--- config.mk ---
export PLATFORM = ihp-sg13g2
export DESIGN_NAME = instr_cache
export DESIGN_NICKNAME = d
export VERILOG_FILES = /design/src/rtl/icache_pkg.sv /design/src/rtl/icache_refill_fsm.sv /design/src/rtl/instr_cache.sv
export SDC_FILE = /design/constraint.sdc
export NUM_CORES = 2
export LEC_CHECK = 0
export BUFFER_PORTS_ARGS = -buffer_cell sg13g2_buf_4
export CAP_MARGIN = 20
export CORE_ASPECT_RATIO = 0.6
export CORE_UTILIZATION = 29
export CTS_CLUSTER_SIZE = 8
export DETAILED_ROUTE_END_ITERATION = 8
export SLEW_MARGIN = 30
export SYNTH_ARGS = -nofsm -noshare
export SYNTH_HDL_FRONTEND = slang
export SYNTH_SLANG_ARGS = --single-unit
--- constraint.sdc ---
create_clock -name i_clk -period 5.7 [get_ports i_clk]
set_input_delay 0.285 -clock i_clk [delete_from_list [all_inputs] [get_ports i_clk]]
set_output_delay 0.285 -clock i_clk [all_outputs]
set_load 0.03 [all_outputs]
--- src/rtl/icache_pkg.sv ---
// Shared definitions for the direct-mapped instruction cache.
//
// Holds the default geometry, the derived address-split widths, the refill
// state encoding and a struct view of a fetch address for that geometry.
// Modules take their geometry as parameters that default to these values.
package icache_pkg;

  localparam int DEF_ADDR_WIDTH  = 64;
  localparam int DEF_INSTR_WIDTH = 32;
  localparam int DEF_SETS        = 16;
  localparam int DEF_LINE_WORDS  = 4;

  // Byte offset within a line, set index and tag widths for the default geometry
  localparam int OFF_BITS = $clog2(DEF_LINE_WORDS) + 2;
  localparam int IDX_BITS = $clog2(DEF_SETS);
  localparam int TAG_BITS = DEF_ADDR_WIDTH - OFF_BITS - IDX_BITS;

  typedef enum logic [1:0] {
    IDLE = 2'd0,
    REQ  = 2'd1,
    FILL = 2'd2
  } icache_state_t;

  // Fetch address split into its cache fields (default geometry)
  typedef struct packed {
    logic [TAG_BITS-1:0] tag;
    logic [IDX_BITS-1:0] index;
    logic [OFF_BITS-3:0] word;
    logic [1:0]          byte_sel;
  } icache_addr_t;

endpackage

--- src/rtl/icache_refill_fsm.sv ---
// Refill controller for the instruction cache.
//
// Tracks the IDLE -> REQ -> FILL sequence for one line refill, owns the beat
// counter, the latched line address and the pending-invalidate flag.
//
// Ports:
//   i_clk, i_arst        clock, asynchronous active-low reset
//   i_miss               fetch is valid and the lookup missed (used in IDLE)
//   i_addr               fetch PC, latched as a line address on a miss
//   i_invalidate         fence.i pulse
//   i_mem_req_ready      memory accepts the refill request
//   i_mem_resp_valid     response beat valid
//   o_idle               controller is in IDLE (lookups allowed)
//   o_mem_req_valid      refill request valid
//   o_line_addr          line-aligned refill address
//   o_beat_we            write the current response beat into the data array
//   o_beat_idx           word slot for the current beat
//   o_fill_done          last beat: write tag and set valid for the line
//   o_clear_all          clear every valid bit at this edge
module icache_refill_fsm
  import icache_pkg::*;
#(
  parameter int ADDR_WIDTH = DEF_ADDR_WIDTH,
  parameter int LINE_WORDS = DEF_LINE_WORDS,
  parameter int OFF_W      = $clog2(DEF_LINE_WORDS) + 2,
  parameter int CNT_W      = $clog2(DEF_LINE_WORDS)
) (
  input  logic                  i_clk,
  input  logic                  i_arst,
  input  logic                  i_miss,
  input  logic [ADDR_WIDTH-1:0] i_addr,
  input  logic                  i_invalidate,
  input  logic                  i_mem_req_ready,
  input  logic                  i_mem_resp_valid,
  output logic                  o_idle,
  output logic                  o_mem_req_valid,
  output logic [ADDR_WIDTH-1:0] o_line_addr,
  output logic                  o_beat_we,
  output logic [CNT_W-1:0]      o_beat_idx,
  output logic                  o_fill_done,
  output logic                  o_clear_all
);

  icache_state_t         state_q, state_d;
  logic [CNT_W-1:0]      cnt_q, cnt_d;
  logic [ADDR_WIDTH-1:0] line_q, line_d;
  logic                  pend_inv_q, pend_inv_d;

  always_ff @(posedge i_clk or negedge i_arst) begin
    if (!i_arst) begin
      state_q    <= IDLE;
      cnt_q      <= '0;
      line_q     <= '0;
      pend_inv_q <= 1'b0;
    end else begin
      state_q    <= state_d;
      cnt_q      <= cnt_d;
      line_q     <= line_d;
      pend_inv_q <= pend_inv_d;
    end
  end

  always_comb begin
    state_d     = state_q;
    cnt_d       = cnt_q;
    line_d      = line_q;
    pend_inv_d  = pend_inv_q;
    o_beat_we   = 1'b0;
    o_fill_done = 1'b0;
    o_clear_all = 1'b0;

    case (state_q)
      IDLE: begin
        // An invalidate here takes effect at this edge; lookups this cycle
        // still see the old valid bits.
        o_clear_all = i_invalidate;
        pend_inv_d  = 1'b0;
        if (i_miss) begin
          line_d  = {i_addr[ADDR_WIDTH-1:OFF_W], {OFF_W{1'b0}}};
          state_d = REQ;
        end
      end

      REQ: begin
        if (i_invalidate) pend_inv_d = 1'b1;
        if (i_mem_req_ready) begin
          cnt_d   = '0;
          state_d = FILL;
        end
      end

      FILL: begin
        if (i_invalidate) pend_inv_d = 1'b1;
        if (i_mem_resp_valid) begin
          o_beat_we = 1'b1;
          if (cnt_q == CNT_W'(LINE_WORDS - 1)) begin
            // A fence.i seen during the refill wipes the new line as well,
            // so the re-lookup misses and refetches.
            o_fill_done = 1'b1;
            o_clear_all = pend_inv_q | i_invalidate;
            pend_inv_d  = 1'b0;
            state_d     = IDLE;
          end else begin
            cnt_d = cnt_q + CNT_W'(1);
          end
        end
      end

      default: state_d = IDLE;
    endcase
  end

  assign o_idle          = (state_q == IDLE);
  assign o_mem_req_valid = (state_q == REQ);
  assign o_line_addr     = line_q;
  assign o_beat_idx      = cnt_q;

endmodule

--- src/rtl/instr_cache.sv ---
// Direct-mapped, read-only instruction cache for the fetch stage.
//
// Looks up the fetch PC combinationally and returns the instruction on a hit.
// On a miss it stalls the pipeline and refills one line from main memory.
//
// Ports:
//   i_clk, i_arst        clock, asynchronous active-low reset
//   i_fetch_en, i_addr   fetch request and byte PC (bits [1:0] ignored)
//   i_invalidate         fence.i pulse, clears all valid bits
//   o_instruction        instruction at i_addr, meaningful only with o_hit
//   o_hit, o_stall       lookup hit, stall request to the hazard unit
//   o_mem_req_*          line refill request (valid/ready)
//   i_mem_resp_*         refill response beats, ascending word order
module instr_cache
  import icache_pkg::*;
#(
  parameter int ADDR_WIDTH  = DEF_ADDR_WIDTH,
  parameter int INSTR_WIDTH = DEF_INSTR_WIDTH,
  parameter int SETS        = DEF_SETS,
  parameter int LINE_WORDS  = DEF_LINE_WORDS
) (
  input  logic                   i_clk,
  input  logic                   i_arst,
  input  logic                   i_fetch_en,
  input  logic [ADDR_WIDTH-1:0]  i_addr,
  input  logic                   i_invalidate,
  output logic [INSTR_WIDTH-1:0] o_instruction,
  output logic                   o_hit,
  output logic                   o_stall,
  output logic                   o_mem_req_valid,
  output logic [ADDR_WIDTH-1:0]  o_mem_req_addr,
  input  logic                   i_mem_req_ready,
  input  logic                   i_mem_resp_valid,
  input  logic [INSTR_WIDTH-1:0] i_mem_resp_data
);

  localparam int WORD_W = $clog2(LINE_WORDS);
  localparam int OFF_W  = WORD_W + 2;
  localparam int IDX_W  = $clog2(SETS);
  localparam int TAG_W  = ADDR_WIDTH - OFF_W - IDX_W;

  logic [INSTR_WIDTH-1:0] data_q [SETS][LINE_WORDS];
  logic [TAG_W-1:0]       tag_q  [SETS];
  logic [SETS-1:0]        valid_q, valid_d;

  logic [WORD_W-1:0] lookup_word;
  logic [IDX_W-1:0]  lookup_idx;
  logic [TAG_W-1:0]  lookup_tag;
  logic              lookup_hit;

  logic [IDX_W-1:0]  fill_idx;
  logic [TAG_W-1:0]  fill_tag;

  logic              idle;
  logic              beat_we;
  logic [WORD_W-1:0] beat_idx;
  logic              fill_done;
  logic              clear_all;
  logic              unused_addr_bits;

  assign lookup_word = i_addr[OFF_W-1:2];
  assign lookup_idx  = i_addr[OFF_W+IDX_W-1:OFF_W];
  assign lookup_tag  = i_addr[ADDR_WIDTH-1:OFF_W+IDX_W];

  // The refill always targets the latched line, not the live PC
  assign fill_idx = o_mem_req_addr[OFF_W+IDX_W-1:OFF_W];
  assign fill_tag = o_mem_req_addr[ADDR_WIDTH-1:OFF_W+IDX_W];

  assign unused_addr_bits = ^{i_addr[1:0], o_mem_req_addr[OFF_W-1:0]};

  assign lookup_hit    = valid_q[lookup_idx] & (tag_q[lookup_idx] == lookup_tag);
  assign o_hit         = i_fetch_en & idle & lookup_hit;
  assign o_instruction = data_q[lookup_idx][lookup_word];
  assign o_stall       = (i_fetch_en & ~o_hit) | ~idle;

  icache_refill_fsm #(
    .ADDR_WIDTH (ADDR_WIDTH),
    .LINE_WORDS (LINE_WORDS),
    .OFF_W      (OFF_W),
    .CNT_W      (WORD_W)
  ) u_refill_fsm (
    .i_clk            (i_clk),
    .i_arst           (i_arst),
    .i_miss           (i_fetch_en & ~lookup_hit),
    .i_addr           (i_addr),
    .i_invalidate     (i_invalidate),
    .i_mem_req_ready  (i_mem_req_ready),
    .i_mem_resp_valid (i_mem_resp_valid),
    .o_idle           (idle),
    .o_mem_req_valid  (o_mem_req_valid),
    .o_line_addr      (o_mem_req_addr),
    .o_beat_we        (beat_we),
    .o_beat_idx       (beat_idx),
    .o_fill_done      (fill_done),
    .o_clear_all      (clear_all)
  );

  // Data and tags carry no reset; the valid bits alone make them meaningful
  always_ff @(posedge i_clk) begin
    if (beat_we) data_q[fill_idx][beat_idx] <= i_mem_resp_data;
    if (fill_done) tag_q[fill_idx] <= fill_tag;
  end

  // Clearing wins over setting so an invalidate pending at fill end drops the new line
  always_comb begin
    valid_d = valid_q;
    if (fill_done) valid_d[fill_idx] = 1'b1;
    if (clear_all) valid_d = '0;
  end

  always_ff @(posedge i_clk or negedge i_arst) begin
    if (!i_arst) valid_q <= '0;
    else         valid_q <= valid_d;
  end

endmodule
==> reports/results.tsv <==
stage	metric	value	unit
die	die_y	761	um
detailed_routing	first_pass_iters	5	
setup_path	crit_buf_inv	10	
yosys	ys_ff_latch	3025	
detailed_routing	wl_metal2	256000	um
clock_tree	htreeDepth	6	
grt	grt_max_degree	9	
place	io_buffers	194	
sta	finalCritPeriodShare	0.732	
clock_tree	cts.path.max_buffers	4	
sta	worst_pin_slew	1.55	ns
yosys	synth_top_area_frac	0.581	
grt	grt_overflow	0	
setup_path	critPathLaunchType	input port	
setup_path	critPathMaxStageDelay	0.42	ns
clock_tree	clk_latency	0.49	ns
clock_tree	postCtsSetupRepairBufs	0	
setup_path	required	5.41	ns
detailed_routing	vias	78944	
clock_tree	cts_sinks	3025	
grt	grt_pass1_wl	810000	um
grt	grt_usage	0.0765	
sta	fanout_violations	3	
die	n_tap_cell	0	
sta	finClkSkew	0.0298	ns
die	start_util	0.292	
finish	final_cell_mix	3149 x mux2_1, 3025 x dfrbpq_1, 2944 x tiehi	
sta	relSlewSlack	0.381	
pwr	ir_drop	0.00883	V
setup_path	crit_start	i_addr[6]	
place	place_congestion	0.468	
pwr	leakage	37800	nW
detailed_routing	metal4WireLength	6550	um
die	die_x	1250	um
setup_path	path_cells	buf_4, buf_2, buf_2, buf_2, buf_2, buf_1, buf_1, buf_1, buf_1, mux4_1, mux4_1, mux4_1, buf_4	
detailed_routing	drt_iter0_drc	3171	
detailed_routing	drt_wl_total	585000	um
yosys	ys_top_cells_by_area	dfrbpq_1 58%, mux2_1 22%, mux4_1 12%, buf_1 1.8%, buf_2 0.83%	
sta	finalHoldViolCount	0	
status	violations	fanout limit	
pwr	power_density	193	mW/mm2
yosys	syn-cell-area	0.255	mm2
sta	max_clock_freq	240	MHz
clock_tree	cts.repair.resized	0	
detailed_routing	wl_metal3	321000	um
setup_path	worst_ep_arrival_time	3.89	ns
detailed_routing	vias_per_cell	6.16	
grt	antenna_found_initial	15	
finish	design_area	0.301	mm2
setup_path	rr_startpoint	tag_q[15][44]$_DFFE_PP_	
hold_path	hold_class	flip-flop to flip-flop	
hold_path	min_from	valid_q[6]$_DFFE_PN0P_	
place	dp_hpwl	442000	um
sta	fin_tns_setup	0	ns
clock_tree	clkTransAtPathRegs	0.03	ns
clock_tree	cts_tree	built	
sta	rsz0062_at_grt	false	
sta	finalSetupViolCount	0	
setup_path	worst_path_max_delay_cell	buf_1	
finish	finalNetCount	12897	
finish	fin_util	0.344	
finish	final_common_cell	mux2_1	
yosys	synth_top_cell_by_area	dfrbpq_1	
place	dpl_cell_area	0.278	mm2
clock_tree	root_buffer	buf_16	
yosys	synthCells	8854	
clock_tree	cts_buffers	452	
grt	grt_pass1_vias	88361	
yosys	ys_types	41	
detailed_routing	route.detailed.drc	0	
die	core_area	0.874	mm2
finish	syn_to_final_growth	17.9	%
sta	period_minus_slack	4.17	ns
detailed_routing	ant_nets	0	
status	outcome	finished with violations	
pwr	finalPower	58.0	mW
finish	drive_gt1_frac	0.0591	
setup_path	critPathKind	input port to primary output	
clock_tree	ctsHoldBuffers	94	
die	io-pin-count	201	
detailed_routing	wl_per_cell	45.7	um
die	die-area	0.949	mm2
sta	slew_violations	0	
setup_path	cp_max_fo	8	
die	rows	191	
flow_run	drv_cap	0	
yosys	yosysWarningCount	1	
setup_path	cp_top_family	buffers and inverters	
yosys	syn_area_per_cell	28.8	um2
yosys	ys_seq_area_frac	0.581	
setup_path	end_kind	primary output	
-- sequential cells by signal (all words and copies together), names as in the netlist --
name and cells:
data_q 2048, tag_q 896, u_refill_fsm.o_beat_idx 2, u_refill_fsm.o_line_addr 60, u_refill_fsm.pend_inv_q 1, u_refill_fsm.state_q 2
valid_q 16
-- worst register-to-register path, delay by kind of cell (launching register included) --
kind            cells  stage delay, ns
mux                 1            0.21
simple gates        7            1.96
flops               1            0.19
compound gates      2            0.52
buf+inv             2            0.45
-- final timing paths --
kind                                                                  to  cells past startpoint  slack (ns)
worst min register to register                    valid_q[6]$_DFFE_PN0P_                      2        0.28
worst max-delay path                                   o_instruction[12]                     13        1.53
min in group asynchronous       u_refill_fsm.o_line_addr[32]$_DFFE_PN0P_                      2        0.43
max in group asynchronous                         valid_q[0]$_DFFE_PN0P_                      6        4.04
worst max register to register  u_refill_fsm.o_line_addr[27]$_DFFE_PN0P_                     12        2.26
worst min-delay path                              valid_q[6]$_DFFE_PN0P_                      2        0.28
-- synthesized netlist by cell type --
cell / count
mux2_1: 3149
dfrbpq_1: 3025
mux4_1: 835
buf_1: 644
buf_2: 233
nand2_1: 123
nor2_1: 100
o21ai_1: 80
a21oi_1: 79
buf_4: 77
nand2b_1: 70
nand3_1: 63
buf_8: 52
nor2b_1: 38
inv_1: 37
buf_16: 32
nor3_1: 30
a22oi_1: 28
and2_1: 26
nand4_1: 25
xnor2_1: 25
xor2_1: 15
or2_1: 11
a221oi_1: 10
nor4_1: 7
or3_1: 7
a21o_1: 6
nand3b_1: 6
and3_1: 4
nor4_2: 3
nand2b_2: 2
nor2_2: 2
or4_1: 2
a21oi_2: 1
and4_1: 1
inv_2: 1
mux2_2: 1
nand2_2: 1
nor2b_2: 1
tiehi: 1
tielo: 1
-- report_power, final --
group	total (mW)	switching, mW	internal (mW)
sequential	33.9	1.22	32.7
combinational	5.83	2.67	3.16
clock	18.3	6.56	11.7
-- routing by layer --
metal	vias up	GRT usage	share of wire
Metal5	-	0.000666	0.0030
Metal4	73	0.00122	0.011
Metal3	762	0.155	0.55
Metal2	37380	0.147	0.44
Metal1	40729	-	-
-- per-stage QoR --
stage	hold slack, ns	cells	setup slack [ns]
2_1_floorplan	0.261	11800	3.45
3_3_place_gp	0.274	12247	1.43
3_5_place_dp	0.277	12247	1.40
4_1_cts	0.0554	12800	1.42
5_1_grt	0.100	12803	1.26
6_report	0.285	12814	1.53
-- layout make-up --
| cell class | count | area (um2) |
|---|---|---|
| Fill cell | 52572 | 573000 |
| Sequential cell | 3025 | 148000 |
| Multi-Input combinational cell | 4751 | 96100 |
| Tie cell | 2948 | 21400 |
| Clock buffer | 458 | 20800 |
| Timing Repair Buffer | 1579 | 13900 |
| Inverter | 38 | 209 |
| Antenna cell | 14 | 76.2 |
| Clock inverter | 1 | 7.26 |
-- logic make-up (layout without fill, tap and decap cells) --
kind of cell,count (synthesis),after routing,synth area share
multiplexers,3985,3985,0.349
flip-flops,3025,3025,0.581
buffers and inverters,1076,2076,0.0423
AND/OR/NAND/NOR,522,522,0.0177
AO/OA/AOI/OAI,204,204,0.00777
XOR/XNOR,40,40,0.00228
other,2,2962,0.0000569
(Power assumes the default switching activity.)
